`config.mk`:
```
export PLATFORM = asap7
export DESIGN_NAME = tx_frame_arb
export DESIGN_NICKNAME = d
export VERILOG_FILES = /design/src/rtl/stick_pkg.sv /design/src/rtl/frm_rr_pick.sv /design/src/rtl/tx_frame_arb.sv
export SDC_FILE = /design/constraint.sdc
export NUM_CORES = 1
export LEC_CHECK = 0
export BUFFER_PORTS_ARGS = -buffer_cell BUFx2_ASAP7_75t_R
export CAP_MARGIN = 20
export CORE_AREA = 1 1 12.4 12.6
export CORNER = BC
export DETAILED_ROUTE_END_ITERATION = 8
export DIE_AREA = 0 0 13.4 13.6
export HOLD_SLACK_MARGIN = 8.0
export PLACE_DENSITY = 0.85
export SLEW_MARGIN = 20
export SYNTH_ARGS = -nofsm -noshare
export SYNTH_HDL_FRONTEND = slang
export SYNTH_SLANG_ARGS = --single-unit
```
`constraint.sdc`:
```
# times in ps, capacitances in fF
create_clock -name clk -period 370 [get_ports clk]
set_clock_uncertainty 20 [all_clocks]
set_input_delay 37 -clock clk [delete_from_list [all_inputs] [get_ports clk]]
set_output_delay 37 -clock clk [all_outputs]
set_load 10 [all_outputs]
```
`src/rtl/stick_pkg.sv`:
```
// Shared definitions for the stick transmit path: arbiter state encoding and
// the width of the Avalon-ST empty-byte field.
package stick_pkg;

    localparam int MOD_W = 2;

    typedef enum logic [1:0] {
        ST_IDLE  = 2'd0,
        ST_BUSY  = 2'd1,
        ST_ABORT = 2'd2
    } arb_state_e;

endpackage

```
`src/rtl/frm_rr_pick.sv`:
```
// Two-way round-robin pick: when both sources request, the one that did not
// win last time is chosen; a single requester always wins.
module frm_rr_pick (
    input  logic [1:0] cand_i,
    input  logic       last_i,
    output logic       grant_o,
    output logic       grant_vld_o
);

    always_comb begin
        grant_vld_o = |cand_i;
        if (&cand_i) begin
            grant_o = ~last_i;
        end else begin
            grant_o = cand_i[1];
        end
    end

endmodule

```
`src/rtl/tx_frame_arb.sv`:
```
// Whole-frame round-robin arbiter sharing the MAC transmit FIFO between the
// measurement source (0) and the command-reply source (1), with stall abort.
module tx_frame_arb
    import stick_pkg::*;
#(
    parameter int DW      = 32,
    parameter int TIMEOUT = 4096,
    parameter int CNT_W   = 16
) (
    input  logic             clk,
    input  logic             rst_n,

    input  logic [DW-1:0]    i_s0_data,
    input  logic             i_s0_vld,
    input  logic             i_s0_sop,
    input  logic             i_s0_eop,
    input  logic [MOD_W-1:0] i_s0_mod,
    output logic             o_s0_rdy,

    input  logic [DW-1:0]    i_s1_data,
    input  logic             i_s1_vld,
    input  logic             i_s1_sop,
    input  logic             i_s1_eop,
    input  logic [MOD_W-1:0] i_s1_mod,
    output logic             o_s1_rdy,

    output logic [DW-1:0]    o_tx_data,
    output logic             o_tx_vld,
    output logic             o_tx_sop,
    output logic             o_tx_eop,
    output logic [MOD_W-1:0] o_tx_mod,
    output logic             o_tx_err,
    input  logic             i_tx_rdy,

    output logic             o_busy,
    output logic [CNT_W-1:0] o_frm_cnt0,
    output logic [CNT_W-1:0] o_frm_cnt1,
    output logic [CNT_W-1:0] o_drop_cnt
);

    localparam int IDLE_W = (TIMEOUT > 2) ? $clog2(TIMEOUT) : 1;

    arb_state_e        state_q, state_d;
    logic              grant_q, grant_d;
    logic              last_q, last_d;
    logic [IDLE_W-1:0] idle_q, idle_d;
    logic [CNT_W-1:0]  frm0_q, frm0_d;
    logic [CNT_W-1:0]  frm1_q, frm1_d;
    logic [CNT_W-1:0]  drop_q, drop_d;

    logic              pick;
    logic              pick_vld;
    logic              drain0;
    logic              drain1;
    logic              xfer;

    logic [DW-1:0]     g_data;
    logic              g_vld;
    logic              g_sop;
    logic              g_eop;
    logic [MOD_W-1:0]  g_mod;

    frm_rr_pick u_pick (
        .cand_i      ({i_s1_vld & i_s1_sop, i_s0_vld & i_s0_sop}),
        .last_i      (last_q),
        .grant_o     (pick),
        .grant_vld_o (pick_vld)
    );

    assign g_data = grant_q ? i_s1_data : i_s0_data;
    assign g_vld  = grant_q ? i_s1_vld  : i_s0_vld;
    assign g_sop  = grant_q ? i_s1_sop  : i_s0_sop;
    assign g_eop  = grant_q ? i_s1_eop  : i_s0_eop;
    assign g_mod  = grant_q ? i_s1_mod  : i_s0_mod;

    assign o_busy     = (state_q != ST_IDLE);
    assign o_frm_cnt0 = frm0_q;
    assign o_frm_cnt1 = frm1_q;
    assign o_drop_cnt = drop_q;

    always_ff @(posedge clk or negedge rst_n) begin
        if (!rst_n) begin
            state_q <= ST_IDLE;
            grant_q <= 1'b0;
            last_q  <= 1'b1;
            idle_q  <= '0;
            frm0_q  <= '0;
            frm1_q  <= '0;
            drop_q  <= '0;
        end else begin
            state_q <= state_d;
            grant_q <= grant_d;
            last_q  <= last_d;
            idle_q  <= idle_d;
            frm0_q  <= frm0_d;
            frm1_q  <= frm1_d;
            drop_q  <= drop_d;
        end
    end

    always_comb begin
        state_d   = state_q;
        grant_d   = grant_q;
        last_d    = last_q;
        idle_d    = idle_q;
        frm0_d    = frm0_q;
        frm1_d    = frm1_q;
        drop_d    = drop_q;
        o_s0_rdy  = 1'b0;
        o_s1_rdy  = 1'b0;
        o_tx_data = '0;
        o_tx_vld  = 1'b0;
        o_tx_sop  = 1'b0;
        o_tx_eop  = 1'b0;
        o_tx_mod  = '0;
        o_tx_err  = 1'b0;
        drain0    = 1'b0;
        drain1    = 1'b0;
        xfer      = 1'b0;

        case (state_q)
            ST_IDLE: begin
                idle_d = '0;
                if (pick_vld) begin
                    grant_d = pick;
                    state_d = ST_BUSY;
                end
                // Orphan beats (leftovers of an aborted frame) are swallowed here.
                drain0   = i_s0_vld & ~i_s0_sop & ~(pick_vld & ~pick);
                drain1   = i_s1_vld & ~i_s1_sop & ~(pick_vld &  pick);
                o_s0_rdy = drain0;
                o_s1_rdy = drain1;
                drop_d   = drop_q + CNT_W'(drain0) + CNT_W'(drain1);
            end

            ST_BUSY: begin
                o_tx_data = g_data;
                o_tx_vld  = g_vld;
                o_tx_sop  = g_sop;
                o_tx_eop  = g_eop;
                o_tx_mod  = g_mod;
                o_s0_rdy  = i_tx_rdy & ~grant_q;
                o_s1_rdy  = i_tx_rdy &  grant_q;
                xfer      = g_vld & i_tx_rdy;
                if (xfer) begin
                    idle_d = '0;
                    if (g_eop) begin
                        if (grant_q) begin
                            frm1_d = frm1_q + 1'b1;
                        end else begin
                            frm0_d = frm0_q + 1'b1;
                        end
                        last_d  = grant_q;
                        state_d = ST_IDLE;
                    end
                end else if (idle_q == IDLE_W'(TIMEOUT - 1)) begin
                    idle_d  = '0;
                    state_d = ST_ABORT;
                end else begin
                    idle_d = idle_q + 1'b1;
                end
            end

            ST_ABORT: begin
                o_tx_vld = 1'b1;
                o_tx_eop = 1'b1;
                o_tx_err = 1'b1;
                if (i_tx_rdy) begin
                    drop_d  = drop_q + 1'b1;
                    last_d  = grant_q;
                    state_d = ST_IDLE;
                end
            end

            default: begin
                state_d = ST_IDLE;
            end
        endcase
    end

endmodule

```
Word level (Yosys, flattened, before mapping)
Index checks and enable logic that the tools add are counted.
- add/subtract/negate cells: 6
- mux-type cells: 29
- reductions and logical operators: 13
- equality and inequality tests: 9
- bitwise gates (word level): 18
- operator list (kind ; count):
    32-bit 2-to-1 mux ; 2
    16-bit by 1-bit adder with 16-bit output (second input constant) ; 3
    16-bit by 1-bit adder with 16-bit output ; 2
    16-bit one-hot mux with 2 select lines ; 1
    12-bit 2-to-1 mux ; 2
    12-bit one-hot mux with 2 select lines ; 1
    16-bit 2-to-1 mux ; 1
    4-bit AND reduction ; 4
    2-bit 2-to-1 mux ; 7
    12-bit by 1-bit adder with 12-bit output (second input constant) ; 1
    12-bit == test (second input constant) ; 1
    1-bit bitwise AND ; 11
    1-bit one-hot mux with 2 select lines ; 5
    1-bit 2-to-1 mux ; 9
    2-bit != test (second input constant) ; 4
    2-bit nonzero test ; 4
    1-bit NOT ; 7
    3-bit != test (second input constant) ; 2
    2-bit one-hot mux with 3 select lines ; 1
    2-bit AND reduction ; 3
    2-bit by 1-bit == test with 1-bit output (second input constant) ; 1
    2-bit == test (second input constant) ; 1
    2-bit logical NOT ; 1
    2-bit OR reduction ; 1
- bits in registers: 64
- logic and storage cells: 82
- input bits: 77

Longest topological paths before layout
Gate-level depths: netlist of run 1.
- depth after elaboration: 10
- gate-level depth with buffers: 8

Cells and area by module
From an unflattened synthesis of run 1, not the netlist that was laid out.
- cells, all modules: 456
- area, all modules: 60.624 µm²
- modules (own cells, without submodules) (module ; area each (µm²) ; sequential area each (µm²) ; cells an instance ; instances):
    tx_frame_arb ; 60.361 ; 24.261 ; 453 ; 1
    frm_rr_pick ; 0.262 ; 0.000 ; 3 ; 1

Worst setup path after synthesis of run 1
No wires, ideal clock.
- path kind: register to register
- start: register state_q[1]
- end: register drop_q[13] (netlist: o_drop_cnt[13])
- required time: 335.3 ps
- period minus slack after synthesis: 282.1 ps
- cell stages (with the launch flop): 9
- slack: 87.9 ps
- arrival time: 247.4 ps
- cell sequence: DFFASRHQNx1 > BUFx6f > INVx1 > BUFx2 > AND2x2 > OA22x2 > AND5x1 > AND5x1 > XNOR2x2
- word-level cells in the longest chain between the ends: 3
- elaborated cells on any way between the ends: 6
- those cells by class: eq/ne (2); mux (1); reduce/logical (3)
- RTL lines (what ; RTL line ; text):
    from (decl) ; tx_frame_arb.sv:43 ; arb_state_e state_q, state_d;
    from (signal assigned) ; tx_frame_arb.sv:91 ; state_q <= state_d;
    2-bit == test or 2-bit logical NOT (tied branches) ; tx_frame_arb.sv:121 ; case (state_q)
    2-bit != test (no line) or 2-bit nonzero test (tied branches) ; - ;
    2-bit AND reduction (no line) ; - ;
    to (signal assigned) ; tx_frame_arb.sv:97 ; drop_q <= drop_d;
    to (decl) ; tx_frame_arb.sv:49 ; logic [CNT_W-1:0] drop_q, drop_d;
Several ways; a longest one is shown, not always the timed one.
A chain may end at the register's enable or synchronous reset.

Worst setup path in the final report of run 1
- start: register state_q[0]
- end: output port o_tx_data[0]
- word-level cells in the longest chain between the ends: 2
- RTL lines (what ; RTL line ; text):
    2-bit by 1-bit == test with 1-bit output ; tx_frame_arb.sv:121 ;
    32-bit 2-to-1 mux ; tx_frame_arb.sv:121 ;
    to (decl) ; tx_frame_arb.sv:27 ; output logic [DW-1:0] o_tx_data,
No other way between the ends.

==> PnR_summary.wiki, run 1 <==
{| class="wikitable"
! Metric !! Value
|-
| Result of the run || completed
|-
| Library cells used by synthesis || 32
|-
| Library cell with the highest instance count after synthesis || AND2x2_ASAP7_75t_R
|-
| Floorplan die width || 13.4 µm
|-
| Net count, final || 764
|-
| Sequential cell area fraction in the yosys report || 40.3%
|-
| Worst reg2reg startpoint || state_q[1]
|-
| Final GP Congestion || 0.581
|-
| Detailed router's first-iteration violation count || 159
|-
| Tightest Pin Transition || 101 ps
|-
| Path class of the lowest-slack min-delay path || primary input to asynchronous set/reset pin
|-
| Multi-input gate area || 31.6 µm²
|-
| Crit share post-route || 89.2%
|-
| Max FO, Critical Path || 40
|-
| Worst EP arrival || 273 ps
|-
| Remaining max-slew budget at the tightest pin || 68.6%
|-
| Port-buffer cells || 165
|-
| Global router's overall resource usage || 9.68%
|-
| Maximum clock insertion buffer count || 2
|-
| Combined area of all synthesized cells || 60.3 µm²
|-
| Top achievable clock speed || 3030 MHz
|-
| Nature of the critical path startpoint || register
|-
| Die area || 182 µm²
|-
| Required time at the worst-slack endpoint || 313 ps
|-
| Most used flip-flop cell after synthesis || DFFASRHQNx1_ASAP7_75t_R
|-
| # clock sinks || 64
|-
| Average detailed-routed wire length per instance || 1.84 µm
|-
| Number of max-capacitance violations reported || 0
|-
| Clock transition at path regs || 16 ps
|-
| Crit end category || primary output
|-
| FF+latch area || 24.3 µm²
|-
| CTS H-tree lvls || 3
|-
| Final setup violating endpoints || 0
|-
| Crit path cell chain || INVx1, AND2x2, AND2x2, BUFx2
|-
| Cell area power density || 21100 mW/mm²
|-
| Vias in the first global route || 4657
|-
| Number of cells produced by synthesis || 456
|-
| Proportion of layout cells with a drive suffix above 1 || 48.4%
|-
| Yosys warns || 1
|-
| DP Worst Slack || 79.9 ps
|-
| Most repeated library cell on the critical path || AND2x2_ASAP7_75t_R
|-
| Root Driver || BUFx4_ASAP7_75t_R
|-
| Peak supply drop || 6.38 mV
|-
| Crit path launch || state_q[0]
|-
| Flip-flop and latch count after synthesis || 64
|-
| Standard-cell rows || 42
|-
| Initial standard-cell utilization of the core || 46.9%
|-
| CTS tree || built
|-
| Minimum setup slack in the final design || 39.9 ps
|-
| HPWL reported at the end of detailed placement || 1160 µm
|-
| Number of top-level pins || 166
|-
| First-pass DRT Iterations || 3
|-
| Worst path max stage delay || 70 ps
|-
| Post-synth top cells || AND2x2_ASAP7_75t_R, DFFASRHQNx1_ASAP7_75t_R, INVx1_ASAP7_75t_R, AO21x1_ASAP7_75t_R, XNOR2x2_ASAP7_75t_R
|-
| WL final || 1430 µm
|-
| First-pass GRT wire length || 2260 µm
|-
| Cell with the biggest individual delay on the critical path || DFFASRHQNx1_ASAP7_75t_R
|-
| Number of failing hold endpoints at the final stage || 0
|-
| Layout overhead on the synthesized area || 30.1%
|-
| Clock buffers created by TritonCTS || 9
|-
| Filler instances || 633
|-
| Skew-Pair Late Insertion Delay || 46 ps
|-
| Number of antenna diodes || 0
|-
| Unrepaired setup endpoints after global routing || false
|-
| Via count || 4967
|-
| Leading post-synthesis cells by cell area || DFFASRHQNx1_ASAP7_75t_R, AND2x2_ASAP7_75t_R, XNOR2x2_ASAP7_75t_R
|-
| Routed Antenna Nets || 0
|-
| Area of the core || 129 µm²
|-
| Clock period minus worst slack || 330 ps
|-
| Average footprint of a synthesized cell || 0.132 µm²
|-
| Critical path start-end classification || register to primary output
|-
| Remaining global-route overflow || 0
|-
| Die Ht || 13.6 µm
|-
| # DRC || 0
|-
| Area share of the leading cell type in the synthesized netlist || 40.3%
|-
| Cell taking the most area after synthesis || DFFASRHQNx1_ASAP7_75t_R
|-
| Total leakage power || 43.8 nW
|-
| Largest net degree at the start of global routing || 41
|-
| Post-DR vias/cell || 6.40
|-
| Max-slew violation count || 0
|-
| Final total negative setup slack || 0 ps
|-
| Post CTS Setup Buffer Count || 0
|-
| Share of synthesized flip-flops with an asynchronous set or reset || 100%
|}
==> worst max-delay path, delay by kind of cell (launching register included) <==
family	cells	cell delay [ps]
AND/OR/NAND/NOR	2	84
buffers and inverters	2	60
flip-flops	1	70
==> power breakdown <==
part,internal [mW],switching [mW]
Clock,0.0926,0.0907
Sequential,0.294,0.0776
Combinational,0.400,0.703
Total,0.787,0.871
==> logic make-up (layout without fill, tap and decap cells) <==
group	after synthesis	count (layout)	synth area share, %
buffers and inverters	83	256	7.23
flip-flops	64	64	40.3
other	1	64	0.0726
AO/OA/AOI/OAI	77	77	12.6
XOR/XNOR	42	42	11.3
AND/OR/NAND/NOR	189	189	28.6
==> state kept, by name, indices dropped and copies added, names as in the netlist <==
name        cells
o_drop_cnt     16
o_frm_cnt0     16
o_frm_cnt1     16
idle_q         12
state_q         2
grant_q         1
last_q          1
==> per-stage QoR <==
stage | std cells | hold slack [ps] | power, mW | utilization [%] | instance area (µm²)
after floorplan | 519 | -8.79 | 1.28 | - | 63.0
after global placement | 753 | 19.8 | 1.47 | 59.3 | 76.3
after detailed placement | 753 | 19.7 | 1.48 | 59.3 | 76.3
after CTS | 776 | 8.74 | 1.66 | 61.0 | 78.4
after global routing | 776 | 8.42 | 1.71 | 61.0 | 78.4
final | 776 | 8.11 | 1.66 | 61.0 | 78.4
==> per-layer routing <==
layer | track usage, % | routed length (µm) | part of all wire [%]
M7 | 0 | 0 | 0
M3 | 19.2 | 664 | 46
M6 | 0 | 0 | 0
M4 | 4.33 | 226 | 16
M2 | 21.0 | 496 | 35
M5 | 2.99 | 43 | 3.0
==> cell usage in the layout, fill, tap and decap left out, types with 6 or more instances in the layout <==
cell type | netlist | final
BUFx2_ASAP7_75t_R | 16 | 176
AND2x2_ASAP7_75t_R | 86 | 86
DFFASRHQNx1_ASAP7_75t_R | 64 | 64
TIEHIx1_ASAP7_75t_R | 1 | 64
INVx1_ASAP7_75t_R | 63 | 63
AO21x1_ASAP7_75t_R | 49 | 49
XNOR2x2_ASAP7_75t_R | 38 | 38
OR3x1_ASAP7_75t_R | 22 | 22
OR4x1_ASAP7_75t_R | 19 | 19
AND3x1_ASAP7_75t_R | 18 | 18
OAI21x1_ASAP7_75t_R | 12 | 12
NOR2x1_ASAP7_75t_R | 11 | 11
NAND2x1_ASAP7_75t_R | 10 | 10
BUFx4_ASAP7_75t_R | 0 | 9
OR2x2_ASAP7_75t_R | 8 | 8
OA21x2_ASAP7_75t_R | 6 | 6
AND4x1_ASAP7_75t_R | 6 | 6
==> final cells by class <==
class                           count  area share (%)
Clock buffer                       14            1.84
Clock inverter                      2           0.205
Inverter                           64            3.59
Multi-Input combinational cell    308            40.3
Sequential cell                    64            30.9
Tap cell                           84            3.12
Tie cell                           64            3.57
Timing Repair Buffer              176            16.4
==> worst paths after layout <==
kind	endpoint	slack, ps	depth (start not counted)
worst max-delay path	o_tx_data[0]	40	4
worst min-delay path	last_q	8	5
worst max register to register	o_frm_cnt0[15]	74	6
worst min register to register	last_q	20	1
max in group asynchronous	idle_q[6]	274	5
min in group clk	o_frm_cnt1[0]	11	3
==> timing repair <==
action	in CTS	in global routing
hold buffers	7	0
hold endpoints to repair	30	0
resized for setup	0	0
Note: power is estimated with default switching activity, not from simulation.
==> run 2, diff against run 1 <==
Settings changed: RECOVER_POWER set to 100.
==> run 2 against run 1 <==
Global-route usage did not move; core utilization barely moved; routed wire length barely moved; critical endpoint unchanged.
==> PnR_summary.wiki, run 2 (same netlist as run 1, synthesis figures left out) <==
{| class="wikitable"
! Metric !! Value
|-
| Result of the run || completed
|-
| Worst reg2reg startpoint || grant_q
|-
| Final setup violating endpoints || 0
|-
| Destination of the worst register-to-register timing path || o_frm_cnt0[15]
|-
| Switching power summed over all nets || 0.871 mW
|-
| Port-buffer cells || 165
|-
| # DRC || 0
|-
| Crit path launch || state_q[0]
|-
| WL final || 1430 µm
|-
| Initial standard-cell utilization of the core || 46.9%
|-
| Most repeated library cell on the critical path || AND2x2_ASAP7_75t_R
|-
| Routed wl M3 || 662 µm
|-
| Internal || 0.786 mW
|-
| CTS tree || built
|-
| Average detailed-routed wire length per instance || 1.84 µm
|-
| First-pass GRT wire length || 2260 µm
|-
| Net count, final || 764
|-
| Remaining global-route overflow || 0
|-
| Tightest Pin Transition || 118 ps
|-
| Crit end category || primary output
|-
| Die area || 182 µm²
|-
| HPWL reported at the end of detailed placement || 1160 µm
|-
| Layout overhead on the synthesized area || 30.0%
|-
| Clk pwr share || 11.1%
|-
| Cell area power density || 21100 mW/mm²
|-
| Floorplan die width || 13.4 µm
|-
| Routed Antenna Nets || 0
|-
| Skew-Pair Late Insertion Delay || 46 ps
|-
| Number of antenna diodes || 0
|-
| Post-route insts no fill || 776
|-
| Proportion of layout cells with a drive suffix above 1 || 48.3%
|-
| Required time at the worst-slack endpoint || 313 ps
|-
| Routed M2 length || 504 µm
|-
| Depth of the worst register-to-register path || 6
|-
| Worst EP arrival || 273 ps
|-
| Peak supply drop || 6.38 mV
|-
| Most common library cell in the layout ignoring fill and taps || BUFx2_ASAP7_75t_R
|-
| Clock buffers created by TritonCTS || 9
|-
| Number of failing hold endpoints at the final stage || 0
|-
| Minimum setup slack among reg-to-reg paths || 73 ps
|-
| Final instance area || 78.4 µm²
|-
| Number of max-capacitance violations reported || 0
|-
| Minimum setup slack in the final design || 39.5 ps
|-
| Crit share post-route || 89.3%
|-
| Path class of the lowest-slack min-delay path || primary input to asynchronous set/reset pin
|-
| Final total negative setup slack || 0 ps
|-
| Remaining max-slew budget at the tightest pin || 63.2%
|-
| Max-slew violation count || 0
|-
| Via count || 4958
|-
| Detailed router's first-iteration violation count || 181
|-
| Top achievable clock speed || 3030 MHz
|-
| Critical path start-end classification || register to primary output
|-
| Uppermost routed layer || M5
|-
| Maximum clock insertion buffer count || 2
|-
| Filler instances || 637
|-
| Most frequent cells in the layout || BUFx2_ASAP7_75t_R, AND2x2_ASAP7_75t_R, DFFASRHQNx1_ASAP7_75t_R, TIEHIx1_ASAP7_75t_R, INVx1_ASAP7_75t_R
|-
| Number of top-level pins || 166
|-
| Share of total power in sequential cells || 22.4%
|-
| Post-DR vias/cell || 6.39
|-
| Number of gates resized after cts || 0
|-
| Largest net degree at the start of global routing || 41
|-
| CTS H-tree lvls || 3
|-
| Sw Share || 52.6%
|-
| First-pass DRT Iterations || 4
|-
| Root Driver || BUFx4_ASAP7_75t_R
|-
| Total leakage power || 43.7 nW
|-
| Nature of the critical path startpoint || register
|-
| Dpl cell area || 76.3 µm²
|-
| # clock sinks || 64
|-
| Crit path cell chain || INVx1, AND2x2, AND2x2, BUFx2
|-
| Placed insts || 753
|-
| Vias in the first global route || 4657
|-
| Clock transition at path regs || 15 ps
|-
| Area of the core || 129 µm²
|-
| Power share of the combinational group || 66.5%
|-
| DP Worst Slack || 79.9 ps
|-
| Max FO, Critical Path || 40
|-
| Routed length on M4 || 218 µm
|-
| Quantity of hold-fixing buffers added after cts || 7
|-
| Die Ht || 13.6 µm
|-
| Post CTS Setup Buffer Count || 0
|-
| Total power of the final layout || 1.66 mW
|-
| Worst path max stage delay || 70 ps
|-
| Clock period minus worst slack || 330 ps
|-
| Unrepaired setup endpoints after global routing || false
|-
| Final GP Congestion || 0.581
|-
| Standard-cell rows || 42
|-
| Cell with the biggest individual delay on the critical path || DFFASRHQNx1_ASAP7_75t_R
|-
| Global router's overall resource usage || 9.68%
|}
-- run 2: per-layer routing --
layer  vias up  GRT usage (%)
M1        1880              -
M2        2632           21.0
M3         397           19.2
M4          49           4.33
M5           0           2.99
M6           0              0
M7           -              0
-- run 2: final cells by class --
class | count | area [µm²] | area share (%)
Multi-Input combinational cell | 308 | 31.6 | 40.3
Sequential cell | 64 | 24.3 | 31.0
Timing Repair Buffer | 176 | 12.8 | 16.4
Inverter | 64 | 2.81 | 3.59
Tie cell | 64 | 2.80 | 3.57
Tap cell | 84 | 2.45 | 3.13
Clock buffer | 14 | 1.44 | 1.84
Clock inverter | 2 | 0.160 | 0.205
-- run 2: power by group through the flow --
stage / Clock, mW / Combinational, mW / Sequential [mW]
6_report: 0.184 / 1.10 / 0.372
2_1_floorplan: 0 / 0.922 / 0.358
5_1_grt: 0.194 / 1.14 / 0.376
3_5_place_dp: 0 / 1.10 / 0.376
3_3_place_gp: 0 / 1.10 / 0.373
4_1_cts: 0.185 / 1.11 / 0.371
-- run 2: worst max-delay path by stage --
stage / to / slack, ps / cells after the start
2_1_floorplan: o_drop_cnt[13] / 88 / 8
3_3_place_gp: o_frm_cnt0[15] / 84 / 6
3_5_place_dp: o_frm_cnt0[15] / 80 / 6
4_1_cts: o_tx_data[12] / 44 / 4
5_1_grt: o_tx_data[22] / 29 / 4
6_report: o_tx_data[0] / 40 / 4
-- run 2: through the flow --
step / hold slack [ps] / utilization (%)
2_1_floorplan: -8.79 / -
3_3_place_gp: 19.8 / 59.3
3_5_place_dp: 19.7 / 59.3
4_1_cts: 8.74 / 61.0
5_1_grt: 8.20 / 60.9
6_report: 8.19 / 60.9
-- run 2: critical path: cells and delay by family, from the launching register on --
kind / cells / cell delay [ps]
AND/OR/NAND/NOR: 2 / 84
flip-flops: 1 / 70
buffers and inverters: 2 / 60
==> run 3, diff against run 2 <==
Clock period 370 ps to 360 ps, I/O delays scaled along.
==> run 3 against run 2 <==
Hold slack lost 4.4 ps; critical path type unchanged; clock-buffer cell count shrank 1; routed wire length shrank 0.21%; combinational power is essentially flat; core utilization is essentially flat; design area is essentially flat; register-to-register slack lost 8 ps; die area is the same; critical endpoint is now o_tx_data[4].
==> PnR_summary.wiki, run 3 (same netlist as run 1, synthesis figures left out) <==
{| class="wikitable"
! Metric !! Value
|-
| Maximum clock insertion buffer count || 2
|-
| Crit share post-route || 91.0%
|-
| Final total negative setup slack || 0 ps
|-
| Global router's overall resource usage || 9.64%
|-
| Skew-Pair Late Insertion Delay || 46 ps
|-
| Routed length on M4 || 220 µm
|-
| Worst path max stage delay || 70 ps
|-
| First-pass DRT Iterations || 3
|-
| Net count, final || 761
|-
| Final GP Congestion || 0.583
|-
| Most frequent cells in the layout || BUFx2_ASAP7_75t_R, AND2x2_ASAP7_75t_R, DFFASRHQNx1_ASAP7_75t_R, TIEHIx1_ASAP7_75t_R, INVx1_ASAP7_75t_R
|-
| Most common library cell in the layout ignoring fill and taps || BUFx2_ASAP7_75t_R
|-
| Crit path cell chain || INVx1, AND2x2, AND2x2, BUFx2
|-
| Floorplan die width || 13.4 µm
|-
| Top achievable clock speed || 3050 MHz
|-
| Number of gates resized after cts || 0
|-
| Standard-cell rows || 42
|-
| # clock sinks || 64
|-
| M2 Use GR || 20.9%
|-
| CTS tree || built
|-
| Largest net degree at the start of global routing || 43
|-
| Post-route insts no fill || 771
|-
| Nature of the critical path startpoint || register
|-
| Number of failing hold endpoints at the final stage || 0
|-
| Via count || 4961
|-
| WL final || 1430 µm
|-
| Most used routing layer in global routing || M2
|-
| Cell with the biggest individual delay on the critical path || DFFASRHQNx1_ASAP7_75t_R
|-
| Clock period minus worst slack || 327 ps
|-
| CTS H-tree lvls || 3
|-
| Max-slew violation count || 0
|-
| Number of max-capacitance violations reported || 0
|-
| Initial standard-cell utilization of the core || 46.9%
|-
| Critical path start-end classification || register to primary output
|-
| Unrepaired setup endpoints after global routing || false
|-
| Multi-input gate area || 31.6 µm²
|-
| HPWL reported at the end of detailed placement || 1150 µm
|-
| FF+latch area || 24.3 µm²
|-
| Detailed router's first-iteration violation count || 96
|-
| Dpl cell area || 76.4 µm²
|-
| Required time at the worst-slack endpoint || 304 ps
|-
| Most repeated library cell on the critical path || AND2x2_ASAP7_75t_R
|-
| Placed insts || 754
|-
| Number of antenna diodes || 0
|-
| Vias in the first global route || 4642
|-
| Proportion of layout cells with a drive suffix above 1 || 47.9%
|-
| Clock buffers created by TritonCTS || 9
|-
| Area of the core || 129 µm²
|-
| Cell area power density || 22100 mW/mm²
|-
| Remaining global-route overflow || 0
|-
| Die area || 182 µm²
|-
| Routed wl M3 || 653 µm
|-
| Result of the run || completed
|-
| Peak supply drop || 5.25 mV
|-
| Post-DR vias/cell || 6.43
|-
| Final instance area || 78.4 µm²
|-
| Root Driver || BUFx4_ASAP7_75t_R
|-
| Filler instances || 615
|-
| Max FO, Critical Path || 40
|-
| Crit end category || primary output
|-
| Clock transition at path regs || 15 ps
|-
| Port-buffer cells || 165
|-
| Final setup violating endpoints || 0
|-
| Remaining max-slew budget at the tightest pin || 50.9%
|-
| Total leakage power || 43.9 nW
|-
| Util after Layout || 60.9%
|-
| Layout overhead on the synthesized area || 30.1%
|-
| Path class of the lowest-slack min-delay path || primary input to asynchronous set/reset pin
|-
| Tightest Pin Transition || 157 ps
|-
| M4 Use GR || 4.94%
|-
| First-pass GRT wire length || 2250 µm
|-
| Routed Antenna Nets || 0
|-
| Average detailed-routed wire length per instance || 1.85 µm
|-
| Routed M2 length || 514 µm
|-
| Number of top-level pins || 166
|-
| Die Ht || 13.6 µm
|-
| M3 usage in global routing || 18.9%
|-
| # DRC || 0
|-
| Total power of the final layout || 1.73 mW
|-
| Worst EP arrival || 271 ps
|}
==> run 3: critical path, delay by kind of cell, from the launching register on <==
kind / cells / cell delay (ps)
and+or+nand+nor: 2 / 83
buffers and inverters: 2 / 58
DFF: 1 / 70
==> run 3: layout make-up <==
cell class              instances  area share [%]
inverters                      64            3.59
clock buffers                  13            2.21
flip-flops and latches         64            31.0
well taps                      84            3.13
repair buffers                173            16.1
multi-input cells             308            40.3
clock inverters                 1           0.130
tie cells                      64            3.57
==> run 3: worst paths after layout <==
path	from	endpoint	slack, ps	depth (start not counted)
max	state_q[0]	o_tx_data[4]	33	4
min	rst_n	o_frm_cnt1[0]	4	2
max reg2reg	state_q[0]	o_frm_cnt0[15]	65	5
min reg2reg	last_q	last_q	20	1
max in group asynchronous	rst_n	grant_q	240	3
min in group clk	i_tx_rdy	o_frm_cnt1[0]	10	3
==> run 3: timing repair <==
item | 4_1_cts | 5_1_grt
endpoints found under the hold margin | 41 | 0
setup buffers | 0 | 0
hold buffers | 3 | 0
==> run 3: per-stage QoR <==
| stage | setup WS (ps) | hold slack (ps) |
|---|---|---|
| 2_1_floorplan | 77.9 | -9.79 |
| 3_3_place_gp | 75.1 | 19.8 |
| 3_5_place_dp | 71.0 | 19.0 |
| 4_1_cts | 35.8 | 8.26 |
| 5_1_grt | 20.9 | 9.17 |
| 6_report | 32.6 | 3.84 |
==> run 3: layer usage <==
metal / up-vias / part of all wire (%)
M1: 1872 / -
M2: 2683 / 36
M3: 359 / 46
M4: 47 / 15
M5: 0 / 2.7
M6: 0 / 0
M7: - / 0
==> run 3: where the power goes <==
group | switching, mW | internal (mW)
logic | 0.723 | 0.409
registers | 0.0781 | 0.303
clock network | 0.0937 | 0.124
total | 0.895 | 0.836
